==> config.mk <==
export PLATFORM = asap7
export DESIGN_NAME = hazard_ctrl_seq
export DESIGN_NICKNAME = d
export VERILOG_FILES = /design/src/rtl/hazard_ctrl_seq.sv
export SDC_FILE = /design/constraint.sdc
export NUM_CORES = 1
export LEC_CHECK = 0
export BUFFER_PORTS_ARGS = -buffer_cell BUFx2_ASAP7_75t_R
export CORE_ASPECT_RATIO = 1.4
export CORE_MARGIN = 1
export CORE_UTILIZATION = 51
export CORNER = WC
export CTS_CLUSTER_SIZE = 25
export DETAILED_ROUTE_END_ITERATION = 7
export PLACE_DENSITY = 0.86
export REMOVE_ABC_BUFFERS = 1
export SLEW_MARGIN = 20
export SYNTH_ARGS = -nofsm -noshare
export SYNTH_HDL_FRONTEND = slang
export SYNTH_SLANG_ARGS = --single-unit
==> constraint.sdc <==
# times in ps, capacitances in fF
create_clock -name clk -period 920 [get_ports clk]
set_input_delay 46 -clock clk [delete_from_list [all_inputs] [get_ports clk]]
set_output_delay 46 -clock clk [all_outputs]
set_load 2 [all_outputs]
==> src/rtl/hazard_ctrl_seq.sv <==
// Sequential hazard controller for a five-stage RISC-V pipeline: load-use bubbles,
// variable-latency EX stalls, programmable branch flush, dmem freeze and a stall counter.
module hazard_ctrl_seq #(
    parameter int REG_W     = 5,
    parameter int NSTAGE    = 4,
    parameter int MUL_LAT   = 3,
    parameter int FLUSH_CYC = 1,
    parameter int CNT_W     = 16
) (
    input  logic              clk,
    input  logic              rst_n,
    input  logic [31:0]       instr,
    input  logic [REG_W-1:0]  ex_rd,
    input  logic              ex_memread,
    input  logic              ex_mul,
    input  logic              branch_taken,
    input  logic              imem_wait,
    input  logic              dmem_wait,
    output logic              en_pc,
    output logic [NSTAGE-1:0] en_stage,
    output logic [NSTAGE-1:0] clr,
    output logic              ctr_mux,
    output logic [CNT_W-1:0]  stall_cnt
);

    localparam logic [6:0] OP_LUI    = 7'b0110111;
    localparam logic [6:0] OP_AUIPC  = 7'b0010111;
    localparam logic [6:0] OP_JAL    = 7'b1101111;
    localparam logic [6:0] OP_JALR   = 7'b1100111;
    localparam logic [6:0] OP_LOAD   = 7'b0000011;
    localparam logic [6:0] OP_IMM    = 7'b0010011;
    localparam logic [6:0] OP_STORE  = 7'b0100011;
    localparam logic [6:0] OP_BRANCH = 7'b1100011;
    localparam logic [6:0] OP_OP     = 7'b0110011;

    // Counters hold "MUL/FLUSH cycles still to spend", so they never exceed LAT-2 / CYC-1.
    localparam int MCW = (MUL_LAT > 4) ? $clog2(MUL_LAT) : 2;
    localparam int FCW = (FLUSH_CYC > 4) ? $clog2(FLUSH_CYC) : 2;

    typedef enum logic [1:0] {
        ST_RUN   = 2'd0,
        ST_MUL   = 2'd1,
        ST_FLUSH = 2'd2
    } state_t;

    state_t             state_r;
    state_t             state_nxt_s;
    logic [MCW-1:0]     mcnt_r;
    logic [MCW-1:0]     mcnt_nxt_s;
    logic [FCW-1:0]     fcnt_r;
    logic [FCW-1:0]     fcnt_nxt_s;
    logic [CNT_W-1:0]   stall_cnt_r;

    logic [REG_W-1:0]   rs1_s;
    logic [REG_W-1:0]   rs2_s;
    logic               use_rs1_s;
    logic               use_rs2_s;
    logic               lu_hit_s;
    logic               en_pc_s;
    logic [NSTAGE-1:0]  hold_s;
    logic [NSTAGE-1:0]  clr_s;
    logic               ctr_mux_s;
    logic               unused_s;

    assign rs1_s    = REG_W'(instr[19:15]);
    assign rs2_s    = REG_W'(instr[24:20]);
    assign unused_s = ^{instr[31:25], instr[14:7]};

    // Source-operand decode and load-use hit detection (x0 never creates a hazard).
    always_comb begin
        use_rs1_s = 1'b0;
        use_rs2_s = 1'b0;
        case (instr[6:0])
            OP_LUI, OP_AUIPC, OP_JAL: begin
                use_rs1_s = 1'b0;
                use_rs2_s = 1'b0;
            end
            OP_JALR, OP_LOAD, OP_IMM: begin
                use_rs1_s = 1'b1;
                use_rs2_s = 1'b0;
            end
            OP_STORE, OP_BRANCH, OP_OP: begin
                use_rs1_s = 1'b1;
                use_rs2_s = 1'b1;
            end
            default: begin
                use_rs1_s = 1'b0;
                use_rs2_s = 1'b0;
            end
        endcase
        lu_hit_s = ex_memread && (ex_rd != {REG_W{1'b0}}) &&
                   ((use_rs1_s && (ex_rd == rs1_s)) || (use_rs2_s && (ex_rd == rs2_s)));
    end

    // Hazard priority resolution and next-state computation.
    always_comb begin
        en_pc_s     = 1'b1;
        hold_s      = {NSTAGE{1'b1}};
        clr_s       = {NSTAGE{1'b0}};
        ctr_mux_s   = 1'b0;
        state_nxt_s = state_r;
        mcnt_nxt_s  = mcnt_r;
        fcnt_nxt_s  = fcnt_r;
        case (state_r)
            ST_RUN: begin
                if (dmem_wait) begin
                    en_pc_s = 1'b0;
                    hold_s  = {NSTAGE{1'b0}};
                end else if (branch_taken) begin
                    clr_s[1:0] = 2'b11;
                    if (FLUSH_CYC > 1) begin
                        state_nxt_s = ST_FLUSH;
                        fcnt_nxt_s  = FCW'(FLUSH_CYC - 1);
                    end else begin
                        state_nxt_s = ST_RUN;
                    end
                end else if (ex_mul && (MUL_LAT > 1)) begin
                    en_pc_s     = 1'b0;
                    hold_s[1:0] = 2'b00;
                    clr_s[2]    = 1'b1;
                    if (MUL_LAT > 2) begin
                        state_nxt_s = ST_MUL;
                        mcnt_nxt_s  = MCW'(MUL_LAT - 2);
                    end else begin
                        state_nxt_s = ST_RUN;
                    end
                end else if (lu_hit_s) begin
                    en_pc_s   = 1'b0;
                    hold_s[0] = 1'b0;
                    clr_s[1]  = 1'b1;
                    ctr_mux_s = 1'b1;
                end else if (imem_wait) begin
                    en_pc_s  = 1'b0;
                    clr_s[0] = 1'b1;
                end else begin
                    en_pc_s = 1'b1;
                end
            end
            ST_MUL: begin
                en_pc_s = 1'b0;
                if (dmem_wait) begin
                    hold_s = {NSTAGE{1'b0}};
                end else begin
                    hold_s[1:0] = 2'b00;
                    clr_s[2]    = 1'b1;
                end
                // The EX unit keeps counting while memory is frozen.
                if (mcnt_r <= MCW'(1)) begin
                    state_nxt_s = ST_RUN;
                    mcnt_nxt_s  = {MCW{1'b0}};
                end else begin
                    mcnt_nxt_s = mcnt_r - MCW'(1);
                end
            end
            ST_FLUSH: begin
                if (dmem_wait) begin
                    en_pc_s = 1'b0;
                    hold_s  = {NSTAGE{1'b0}};
                end else begin
                    clr_s[0] = 1'b1;
                    en_pc_s  = !imem_wait;
                    if (fcnt_r <= FCW'(1)) begin
                        state_nxt_s = ST_RUN;
                        fcnt_nxt_s  = {FCW{1'b0}};
                    end else begin
                        fcnt_nxt_s = fcnt_r - FCW'(1);
                    end
                end
            end
            default: begin
                state_nxt_s = ST_RUN;
                mcnt_nxt_s  = {MCW{1'b0}};
                fcnt_nxt_s  = {FCW{1'b0}};
            end
        endcase
    end

    // State, latency counters and saturating stall counter.
    always_ff @(posedge clk or negedge rst_n) begin
        if (!rst_n) begin
            state_r     <= ST_RUN;
            mcnt_r      <= {MCW{1'b0}};
            fcnt_r      <= {FCW{1'b0}};
            stall_cnt_r <= {CNT_W{1'b0}};
        end else begin
            state_r <= state_nxt_s;
            mcnt_r  <= mcnt_nxt_s;
            fcnt_r  <= fcnt_nxt_s;
            if (!en_pc_s && (stall_cnt_r != {CNT_W{1'b1}})) begin
                stall_cnt_r <= stall_cnt_r + CNT_W'(1);
            end else begin
                stall_cnt_r <= stall_cnt_r;
            end
        end
    end

    // Output drive; a clear also enables its stage so the bubble is captured.
    always_comb begin
        if (!rst_n) begin
            en_pc    = 1'b1;
            en_stage = {NSTAGE{1'b1}};
            clr      = {NSTAGE{1'b0}};
            ctr_mux  = 1'b0;
        end else begin
            en_pc    = en_pc_s;
            en_stage = hold_s | clr_s;
            clr      = clr_s;
            ctr_mux  = ctr_mux_s;
        end
        stall_cnt = stall_cnt_r;
    end

endmodule
==> results.py, run 1 <==
metrics = {
    "worst_setup_path": {
        "worstPathBufferInverterCount": 0,
        "critical-path-top-delay-family": "simple AND/OR/NAND/NOR gates",
        "critical-path-max-stage-delay_ps": 131,
        "crit-reg2reg-capture": "stall_cnt[12]",
        "critPathLaunchType": "register",
        "arrival_ps": 644,
        "worstPathCellList": "OR5x2, OR5x2, OR3x1, NOR2x1, AO21x2, OR3x2, XNOR2x1",
        "internal_reg_to_reg_setup_slack_ps": 316,
        "path_class": "register to register",
        "worstSetupEndpointType": "register",
        "cp_common_cell": "OR5x2_ASAP7_75t_R",
        "path_max_fanout": 14,
        "rr_worst_depth": 7,
        "crit_required_ps": 960,
        "worst_setup_path_endpoint": "stall_cnt[12]",
        "worstSetupStartpoint": "stall_cnt[1]",
        "rr_startpoint": "stall_cnt[1]",
        "worst_path_max_delay_cell": "DFFASRHQNx1_ASAP7_75t_R",
        "crit_cells": 7,
    },
    "place": {
        "port-buffer-count": 53,
        "post-place-cells": 254,
        "dp_slack_ps": 323,
        "finalWeightedCongestion": 0.566,
        "place_hpwl_um": 342,
    },
    "power": {
        "clock_network_fraction_of_design_power_pct": 13.0,
        "power.static_leakage_uw": 0.244,
        "peak_ir_drop_on_the_vdd_network_uv": 1580,
        "sw_frac_of_total_pct": 37.0,
        "power.density_cell_area_mw_per_mm2": 2890,
        "switching_power_uw": 26.7,
        "internal_power_uw": 45.2,
        "seqPwrFrac_pct": 43.0,
        "part_of_the_power_in_combinational_logic_pct": 44.1,
    },
    "clock_network": {
        "clock_latency_ps": 72,
        "htree_num_levels": 1,
        "cts_num_sinks": 19,
        "clk_pin_slew_worst_paths_ps": 58,
        "post_cts.repair.setup_buffers": 0,
        "tritoncts.num_buffers": 3,
        "cts.path.max_buffers": 2,
        "tritoncts": "done",
        "clockRootBuffer": "BUFx2_ASAP7_75t_R",
    },
    "drt": {
        "m2_layer_wirelength_in_the_final_routing_um": 108,
        "post-route-drc-count": 0,
        "iteration_0_drc_markers": 12,
        "wl_m4_um": 50,
        "first_pass_iters": 2,
        "routed-wl-m3_um": 208,
        "route.detailed.vias_per_inst": 5.43,
        "vias": 1407,
        "antenna_left": 0,
        "wl_um": 388,
        "post_drt_wl_per_cell_um": 1.50,
    },
    "finish": {
        "layout.filler_cells": 207,
        "drive_gt1_share_pct": 47.3,
        "antenna_cells": 0,
        "utilization_pct": 69.9,
        "final_net_count": 252,
        "final_cells": 259,
        "syn2layout_area_growth_pct": 32.5,
    },
    "timing": {
        "hold_slack_ps": 5.81,
        "final_critical_path_setup_slack_ps": 316,
        "rsz0062_at_grt": "false",
        "final.setup.tns_ps": 0,
        "setup_viol": 0,
        "maxClockFrequency_mhz": 1650,
        "hold_violations": 0,
        "final.setup_skew_ps": 9.92,
        "final.period_utilization_pct": 65.7,
        "timing.max_slew.rel_slack_pct": 55.1,
        "period_needed_ps": 604,
        "slew_viol_final": 0,
        "worst_pin_slew_ps": 144,
    },
    "yosys": {
        "synth_top_cells_by_area": "DFFASRHQNx1_ASAP7_75t_R 38%, XOR2x2_ASAP7_75t_R 8.5%, INVx1_ASAP7_75t_R 5.6%",
        "synth.distinct_cells": 27,
        "synthCells": 136,
        "synthTopCellsByCount": "24 x INVx1_ASAP7_75t_R, 19 x DFFASRHQNx1_ASAP7_75t_R, 10 x XOR2x2_ASAP7_75t_R",
        "synth_top_area_cell": "DFFASRHQNx1_ASAP7_75t_R",
        "synth_top_area_share_pct": 38.3,
        "postSynthRegisterBits": 19,
        "yosysSeqAreaShare_pct": 38.3,
        "netlist_area_sq_um": 18.8,
        "avgSynthCellArea_sq_um": 0.138,
        "postSynth.asyncResetShare_pct": 100,
        "synth.most_common_cell": "INVx1_ASAP7_75t_R",
        "yosys_warnings": 1,
        "synth_ff_type": "DFFASRHQNx1_ASAP7_75t_R",
    },
    "flow_run": {
        "max_cap_violations": 0,
    },
    "floorplan": {
        "floorplan.die_area_sq_um": 65.5,
        "fp-row-count": 26,
        "dieWidth_um": 7.13,
        "initial_utilization_pct": 52.8,
        "die_h_um": 9.19,
        "core-area_sq_um": 35.6,
        "ioPinCount": 70,
    },
    "min_path": {
        "hold_class": "input port to asynchronous set/reset pin",
    },
    "grt": {
        "grt_first_pass_wirelength_um": 652,
        "grt.total_usage_pct": 7.61,
        "grt_remaining_overflow": 0,
        "maximum_number_of_pins_on_one_net_before_global_route_repair": 23,
        "grt_pass1_vias": 1501,
    },
    "run_status": {
        "outcome": "complete, no violations",
    },
}
## cells by family (layout without fill, tap and decap cells)
| kind of cell | Yosys count | after routing | share of synthesized area [%] |
|---|---|---|---|
| xor+xnor | 19 | 19 | 16.4 |
| buf+inv | 29 | 82 | 7.91 |
| simple gates | 46 | 46 | 24.3 |
| other cells | 2 | 20 | 0.465 |
| flops | 19 | 19 | 38.3 |
| compound gates | 21 | 21 | 12.6 |
## through the flow
step / cell area, sq um / power, uW
global placement: 24.5 / 62.1
finish: 24.9 / 72.1
CTS: 24.9 / 72.4
global route: 24.9 / 74.8
detailed placement: 24.5 / 63.5
floorplan: 19.2 / 52.5
## cells in the final DEF (no fill, tap or decap)
cell type	netlist	final
AND2x2_ASAP7_75t_R	8	8
XNOR2x1_ASAP7_75t_R	3	3
XNOR2x2_ASAP7_75t_R	6	6
XOR2x2_ASAP7_75t_R	10	10
OR5x2_ASAP7_75t_R	2	2
AND3x1_ASAP7_75t_R	4	4
NOR2x1_ASAP7_75t_R	1	1
AO21x1_ASAP7_75t_R	3	3
OR3x1_ASAP7_75t_R	5	5
AND2x4_ASAP7_75t_R	1	1
OR4x1_ASAP7_75t_R	8	8
BUFx2_ASAP7_75t_R	4	57
TIEHIx1_ASAP7_75t_R	1	19
OA211x2_ASAP7_75t_R	1	1
AOI211x1_ASAP7_75t_R	2	2
OR3x2_ASAP7_75t_R	4	4
OR5x1_ASAP7_75t_R	5	5
OR2x2_ASAP7_75t_R	1	1
INVx4_ASAP7_75t_R	0	1
NAND2x1_ASAP7_75t_R	6	6
TIELOx1_ASAP7_75t_R	1	1
INVx1_ASAP7_75t_R	24	24
OAI21x1_ASAP7_75t_R	8	8
DFFASRHQNx1_ASAP7_75t_R	19	19
AO21x2_ASAP7_75t_R	3	3
OA21x2_ASAP7_75t_R	4	4
NAND3x1_ASAP7_75t_R	1	1
## worst min-delay path by stage
stage           from      endpoint  slack, ps  depth (start not counted)
6_report       rst_n  stall_cnt[4]          6                          2
2_1_floorplan  rst_n     mcnt_r[0]         18                          0
3_5_place_dp   rst_n  stall_cnt[3]         76                          1
3_3_place_gp   rst_n  stall_cnt[4]         74                          1
5_1_grt        rst_n  stall_cnt[3]          9                          2
4_1_cts        rst_n  stall_cnt[3]          7                          2
## state kept, by name, summed over array words and instances (netlist names)
name,flops
state_r,1
mcnt_r,2
stall_cnt,16
## power groups by stage
stage / logic, uW / registers (uW) / clock network (uW)
floorplan: 22.0 / 30.4 / 0
global placement: 31.2 / 30.9 / 0
detailed placement: 32.0 / 31.5 / 0
CTS: 32.1 / 30.9 / 9.41
global route: 33.4 / 31.4 / 9.95
finish: 31.8 / 31.0 / 9.36
## routing by layer
layer / vias up / share of wire (%) / global-route usage, %
M1: 567 / - / -
M2: 722 / 28 / 12.7
M3: 97 / 54 / 16.4
M4: 21 / 13 / 4.20
M5: 0 / 5.2 / 3.60
M6: 0 / 0 / 0
M7: - / 0 / 0
## layout make-up
type	instances	area [sq um]	area share (%)
clock inverter	1	0.0875	0.351
inverter	24	1.05	4.21
clock buffer	3	0.219	0.878
tie	20	0.875	3.51
tap	52	1.52	6.09
timing repair buffer	54	3.94	15.8
sequential	19	7.20	28.9
multi-input combinational	86	10.0	40.3
## repair_timing
action	CTS	global route
setup endpoints to repair	0	0
gates resized for setup	0	0
endpoints found under the hold margin	19	0
hold buffers	1	0
Power figures use the tool's default switching activity.
==> inputs of run 2 (changes only) <==
--- a/config.mk
+++ b/config.mk
@@ -8,11 +8,11 @@
 export BUFFER_PORTS_ARGS = -buffer_cell BUFx2_ASAP7_75t_R
 export CORE_ASPECT_RATIO = 1.4
 export CORE_MARGIN = 1
-export CORE_UTILIZATION = 51
+export CORE_UTILIZATION = 43
 export CORNER = WC
 export CTS_CLUSTER_SIZE = 25
 export DETAILED_ROUTE_END_ITERATION = 7
-export PLACE_DENSITY = 0.86
+export PLACE_DENSITY = 0.77
 export REMOVE_ABC_BUFFERS = 1
 export SLEW_MARGIN = 20
 export SYNTH_ARGS = -nofsm -noshare
==> constraint.sdc (replaced) <==
# times in ps, capacitances in fF
create_clock -name clk -period 545 [get_ports clk]
set_input_delay 27.25 -clock clk [delete_from_list [all_inputs] [get_ports clk]]
set_output_delay 27.25 -clock clk [all_outputs]
set_load 2 [all_outputs]
==> run 2 against run 1 <==
Global-route usage decreased by 1.5 points. Critical endpoint is now stall_cnt[14]. Highest routed layer unchanged. Final cell count grew 7.3%. Routed wire length is 4.4% lower. Die area grew 14%. Combinational power is 91% higher.
==> results.py, run 2 (same netlist as run 1, synthesis figures left out) <==
metrics = {
    "finish": {
        "flip_flop_count_of_the_largest_register_after_layout": 16,
        "stdcell_area_sq_um": 26.2,
        "most-common-layout-cells": "72 x BUFx2_ASAP7_75t_R, 24 x INVx1_ASAP7_75t_R, 19 x DFFASRHQNx1_ASAP7_75t_R, 19 x TIEHIx1_ASAP7_75t_R, 10 x XOR2x2_ASAP7_75t_R",
        "syn2layout_area_growth_pct": 39.5,
        "final_common_cell": "BUFx2_ASAP7_75t_R",
        "antenna_cells": 0,
        "final_net_count": 267,
        "layout.filler_cells": 246,
        "utilization_pct": 62.4,
        "drive_gt1_share_pct": 50.9,
    },
    "worst_setup_path": {
        "rr_startpoint": "stall_cnt[3]",
        "path_class": "register to register",
        "worstSetupEndpointType": "register",
        "crit-reg2reg-capture": "stall_cnt[14]",
        "worstSetupStartpoint": "stall_cnt[3]",
        "rr_worst_depth": 7,
        "arrival_ps": 606,
        "critPathLaunchType": "register",
        "internal_reg_to_reg_setup_slack_ps": 9,
        "worst_setup_path_endpoint": "stall_cnt[14]",
        "path_max_fanout": 3,
        "crit_required_ps": 615,
    },
    "timing": {
        "final.period_utilization_pct": 98.3,
        "rsz0062_at_grt": "false",
        "worst_pin_slew_ps": 127,
        "setup_viol": 0,
        "hold_violations": 0,
        "period_needed_ps": 536,
        "final.setup.tns_ps": 0,
        "timing.max_slew.rel_slack_pct": 60.3,
        "final.setup_skew_ps": 7.08,
        "maxClockFrequency_mhz": 1870,
        "slew_viol_final": 0,
    },
    "floorplan": {
        "fp-row-count": 28,
        "dieWidth_um": 7.59,
        "core-area_sq_um": 42.0,
        "ioPinCount": 70,
        "die_h_um": 9.83,
        "floorplan.die_area_sq_um": 74.6,
        "initial_utilization_pct": 44.7,
    },
    "power": {
        "power.static_leakage_uw": 0.266,
        "power.density_cell_area_mw_per_mm2": 4940,
        "peak_ir_drop_on_the_vdd_network_uv": 2860,
    },
    "grt": {
        "grt_first_pass_wirelength_um": 597,
        "grt.total_usage_pct": 6.08,
        "maximum_number_of_pins_on_one_net_before_global_route_repair": 20,
        "grt_remaining_overflow": 0,
        "grt_pass1_vias": 1460,
    },
    "drt": {
        "route.detailed.vias_per_inst": 5.27,
        "first_pass_iters": 2,
        "wl_um": 371,
        "iteration_0_drc_markers": 28,
        "post_drt_wl_per_cell_um": 1.33,
        "vias": 1465,
        "antenna_left": 0,
        "post-route-drc-count": 0,
    },
    "place": {
        "port-buffer-count": 53,
        "dpl_cell_area_sq_um": 25.2,
        "place_hpwl_um": 322,
        "finalWeightedCongestion": 0.529,
    },
    "clock_network": {
        "tritoncts": "done",
        "post_cts.resized_instances": 0,
        "clk_pin_slew_worst_paths_ps": 51,
        "cts_num_sinks": 19,
        "clock_latency_ps": 67,
        "htree_num_levels": 1,
        "tritoncts.num_buffers": 3,
        "clockRootBuffer": "BUFx2_ASAP7_75t_R",
        "cts.path.max_buffers": 2,
    },
    "flow_run": {
        "max_cap_violations": 0,
    },
    "run_status": {
        "outcome": "complete, no violations",
    },
    "min_path": {
        "hold_class": "input port to register",
    },
}
## run 2: worst min path at each step
stage / from / endpoint / slack [ps] / depth (start not counted)
final: ex_mul / state_r[0] / 22 / 4
after CTS: ex_mul / state_r[0] / 20 / 4
after global routing: ex_mul / state_r[0] / 20 / 4
after global placement: rst_n / stall_cnt[8] / 58 / 1
after floorplan: rst_n / mcnt_r[0] / -1 / 0
after detailed placement: rst_n / stall_cnt[7] / 58 / 1
## run 2: final cells by class
type | instances | area [sq um] | area share [%]
flip-flops and latches | 19 | 7.20 | 27.4
well taps | 56 | 1.63 | 6.22
clock buffers | 4 | 0.423 | 1.61
repair buffers | 69 | 5.03 | 19.2
tie cells | 20 | 0.875 | 3.33
multi-input cells | 86 | 10.0 | 38.2
inverters | 24 | 1.05 | 4.00
## run 2: timing repair
action | CTS | global route
setup buffers | 0 | 6
hold buffers | 2 | 0
endpoints found under the hold margin | 19 | 0
setup endpoints to repair | 0 | 13
## run 2: report_power, final
group          switching, uW  total, uW  internal [uW]
Clock                   9.56       20.0           10.4
Combinational           27.6       60.7           32.9
Sequential              7.14       49.0           41.8
## run 2: critical path, stage by stage (launching register included)
cell and delay, ps:
DFFASRHQNx1_ASAP7_75t_R 106, OR5x2_ASAP7_75t_R 94, OR5x2_ASAP7_75t_R 92, OR3x1_ASAP7_75t_R 59, OR4x1_ASAP7_75t_R 61, AO21x2_ASAP7_75t_R 47
OR3x1_ASAP7_75t_R 49, AND2x4_ASAP7_75t_R 30
## run 2: per-layer routing
layer  track usage (%)  wire (um)  up-vias
M1                   -          -      598
M2                9.28        108      749
M3                13.2        194       94
M4                4.23         50       24
M5                3.01         18        0
M6                   0          0        0
M7                   0          0        -
## run 2: metrics by stage
stage / cells / hold WS (ps) / power, uW / setup WS [ps]
after detailed placement: 266 / 57.9 / 110 / 3.58
after global placement: 266 / 57.7 / 109 / 5.84
final: 278 / 21.8 / 130 / 9.16
after floorplan: 149 / -0.998 / 88.5 / -19.3
after CTS: 272 / 19.8 / 129 / 0.000722
after global routing: 278 / 19.9 / 135 / 0.193
==> inputs of run 3 (changes only) <==
--- a/config.mk
+++ b/config.mk
@@ -8,11 +8,11 @@
 export BUFFER_PORTS_ARGS = -buffer_cell BUFx2_ASAP7_75t_R
 export CORE_ASPECT_RATIO = 1.4
 export CORE_MARGIN = 1
-export CORE_UTILIZATION = 43
+export CORE_UTILIZATION = 30
 export CORNER = WC
 export CTS_CLUSTER_SIZE = 25
 export DETAILED_ROUTE_END_ITERATION = 7
-export PLACE_DENSITY = 0.77
+export GPL_TIMING_DRIVEN = 0
 export REMOVE_ABC_BUFFERS = 1
 export SLEW_MARGIN = 20
 export SYNTH_ARGS = -nofsm -noshare
==> run 3 against run 2 <==
Fmax is 0.22% higher. Routed wire length grew 7.3%. Sequential cell count is the same. Via count hardly changed. Non-clock buffer count is 6 lower. Worst hold slack got worse by 2.3 ps. Clock skew is 0.10 ps lower. First-iteration DRC count decreased by 25%. Critical path depth did not move. Sequential power about the same. Highest routed layer unchanged.
==> results.py, run 3 (same netlist as run 1, synthesis figures left out) <==
metrics = {
    "run_status": {
        "outcome": "complete, no violations",
    },
    "timing": {
        "worst_pin_slew_ps": 132,
        "final.period_utilization_pct": 98.1,
        "maxClockFrequency_mhz": 1870,
        "setup_viol": 0,
        "period_needed_ps": 535,
        "slew_viol_final": 0,
        "hold_slack_ps": 19.5,
        "rsz0062_at_grt": "false",
        "hold_violations": 0,
        "final_critical_path_setup_slack_ps": 10.3,
        "final.setup_skew_ps": 6.98,
        "timing.max_slew.rel_slack_pct": 58.7,
    },
    "worst_setup_path": {
        "path_class": "register to register",
        "rr_worst_depth": 7,
        "critical-path-max-stage-delay_ps": 108,
        "crit_required_ps": 618,
        "crit-reg2reg-capture": "stall_cnt[14]",
        "worst_setup_path_endpoint": "stall_cnt[14]",
        "worst_path_max_delay_cell": "DFFASRHQNx1_ASAP7_75t_R",
        "cp_common_cell": "OR5x2_ASAP7_75t_R",
        "rr_startpoint": "stall_cnt[3]",
        "critPathLaunchType": "register",
        "arrival_ps": 607,
        "worstSetupEndpointType": "register",
        "internal_reg_to_reg_setup_slack_ps": 10,
        "worstSetupStartpoint": "stall_cnt[3]",
        "path_max_fanout": 5,
        "worstPathCellList": "OR5x2, OR5x2, OR3x2, OR4x1, AO21x2, OR3x1, AND2x4",
    },
    "power": {
        "sw_frac_of_total_pct": 34.5,
        "power.density_cell_area_mw_per_mm2": 4920,
        "seqPwrFrac_pct": 38.1,
        "internal_power_uw": 84.3,
        "power.static_leakage_uw": 0.260,
        "switching_power_uw": 44.6,
        "part_of_the_power_in_combinational_logic_pct": 46.1,
        "clock_network_fraction_of_design_power_pct": 15.8,
        "peak_ir_drop_on_the_vdd_network_uv": 956,
    },
    "drt": {
        "wl_um": 398,
        "route.detailed.vias_per_inst": 5.14,
        "iteration_0_drc_markers": 21,
        "post_drt_wl_per_cell_um": 1.40,
        "first_pass_iters": 3,
        "antenna_left": 0,
        "post-route-drc-count": 0,
        "vias": 1464,
    },
    "grt": {
        "maximum_number_of_pins_on_one_net_before_global_route_repair": 20,
        "grt_remaining_overflow": 0,
        "grt.total_usage_pct": 5.37,
        "grt_pass1_vias": 1501,
        "grt_first_pass_wirelength_um": 668,
    },
    "finish": {
        "drive_gt1_share_pct": 50.2,
        "final_net_count": 262,
        "final_common_cell": "BUFx2_ASAP7_75t_R",
        "most-common-layout-cells": "66 x BUFx2_ASAP7_75t_R, 24 x INVx1_ASAP7_75t_R, 19 x DFFASRHQNx1_ASAP7_75t_R, 19 x TIEHIx1_ASAP7_75t_R, 10 x XOR2x2_ASAP7_75t_R",
        "syn2layout_area_growth_pct": 39.7,
        "antenna_cells": 0,
        "flip_flop_count_of_the_largest_register_after_layout": 16,
        "layout.filler_cells": 323,
    },
    "place": {
        "dp_slack_ps": -50.0,
        "finalWeightedCongestion": 0.560,
        "place_hpwl_um": 320,
        "port-buffer-count": 53,
    },
    "floorplan": {
        "core-area_sq_um": 61.0,
        "initial_utilization_pct": 30.8,
        "ioPinCount": 70,
        "dieWidth_um": 8.69,
        "fp-row-count": 34,
        "die_h_um": 11.4,
        "floorplan.die_area_sq_um": 98.8,
    },
    "clock_network": {
        "cts.path.max_buffers": 2,
        "clk_pin_slew_worst_paths_ps": 52,
        "tritoncts.num_buffers": 3,
        "htree_num_levels": 1,
        "tritoncts": "done",
        "cts_num_sinks": 19,
        "clockRootBuffer": "BUFx2_ASAP7_75t_R",
        "clock_latency_ps": 69,
    },
    "flow_run": {
        "max_cap_violations": 0,
    },
    "min_path": {
        "worstHoldPathCells": 4,
        "timing.hold.worst.start": "ex_mul",
        "hold_class": "input port to register",
    },
}
[run 3: how the worst min path moves through the flow]
stage,slack [ps],endpoint
2_1_floorplan,-1,mcnt_r[0]
5_1_grt,19,mcnt_r[0]
4_1_cts,19,state_r[0]
6_report,20,state_r[0]
3_3_place_gp,60,stall_cnt[7]
3_5_place_dp,59,stall_cnt[7]
[run 3: cell type report]
type,instances,area (sq um),area share (%)
well taps,68,1.98,7.55
flip-flops and latches,19,7.20,27.4
inverters,24,1.05,4.00
clock buffers,4,0.423,1.61
tie cells,20,0.875,3.33
repair buffers,63,4.59,17.5
multi-input cells,87,10.1,38.6
[run 3: worst max-delay path: cells and delay by family (launching register included)]
| family | cells | cell delay (ps) |
|---|---|---|
| AND/OR/NAND/NOR | 6 | 383 |
| AO/OA/AOI/OAI | 1 | 47 |
| flip-flops | 1 | 108 |
[run 3: routing by layer]
| metal | global-route usage [%] | wire length, um |
|---|---|---|
| M2 | 10.2 | 139 |
| M3 | 10.4 | 186 |
| M4 | 3.67 | 58 |
| M5 | 2.12 | 13 |
| M6 | 0 | 0 |
| M7 | 0 | 0 |
[run 3: what timing repair did]
action,in CTS,in global routing
setup buffers,8,0
setup endpoints to repair,16,1
hold endpoints to repair,19,0
hold buffers,2,0
gates resized for setup,1,1
pin swaps,3,0
cloned,1,0
[run 3: power by group through the flow]
stage | Clock (uW) | Combinational (uW) | Sequential [uW]
2_1_floorplan | 0 | 37.1 | 51.4
5_1_grt | 21.8 | 63.1 | 50.2
6_report | 20.4 | 59.5 | 49.3
3_3_place_gp | 0 | 53.2 | 52.8
3_5_place_dp | 0 | 53.3 | 52.8
4_1_cts | 20.8 | 60.1 | 49.3
[run 3: metrics by stage]
stage | power [uW] | util [%] | cells | instance area, sq um | setup TNS (ps)
finish | 129 | 43.1 | 285 | 26.3 | 0
global route | 135 | 43.1 | 285 | 26.3 | 0
CTS | 130 | 43.1 | 285 | 26.3 | 0
detailed placement | 106 | 41.0 | 270 | 25.0 | -587
global placement | 106 | 41.0 | 270 | 25.0 | -616
floorplan | 88.5 | - | 149 | 19.2 | -151
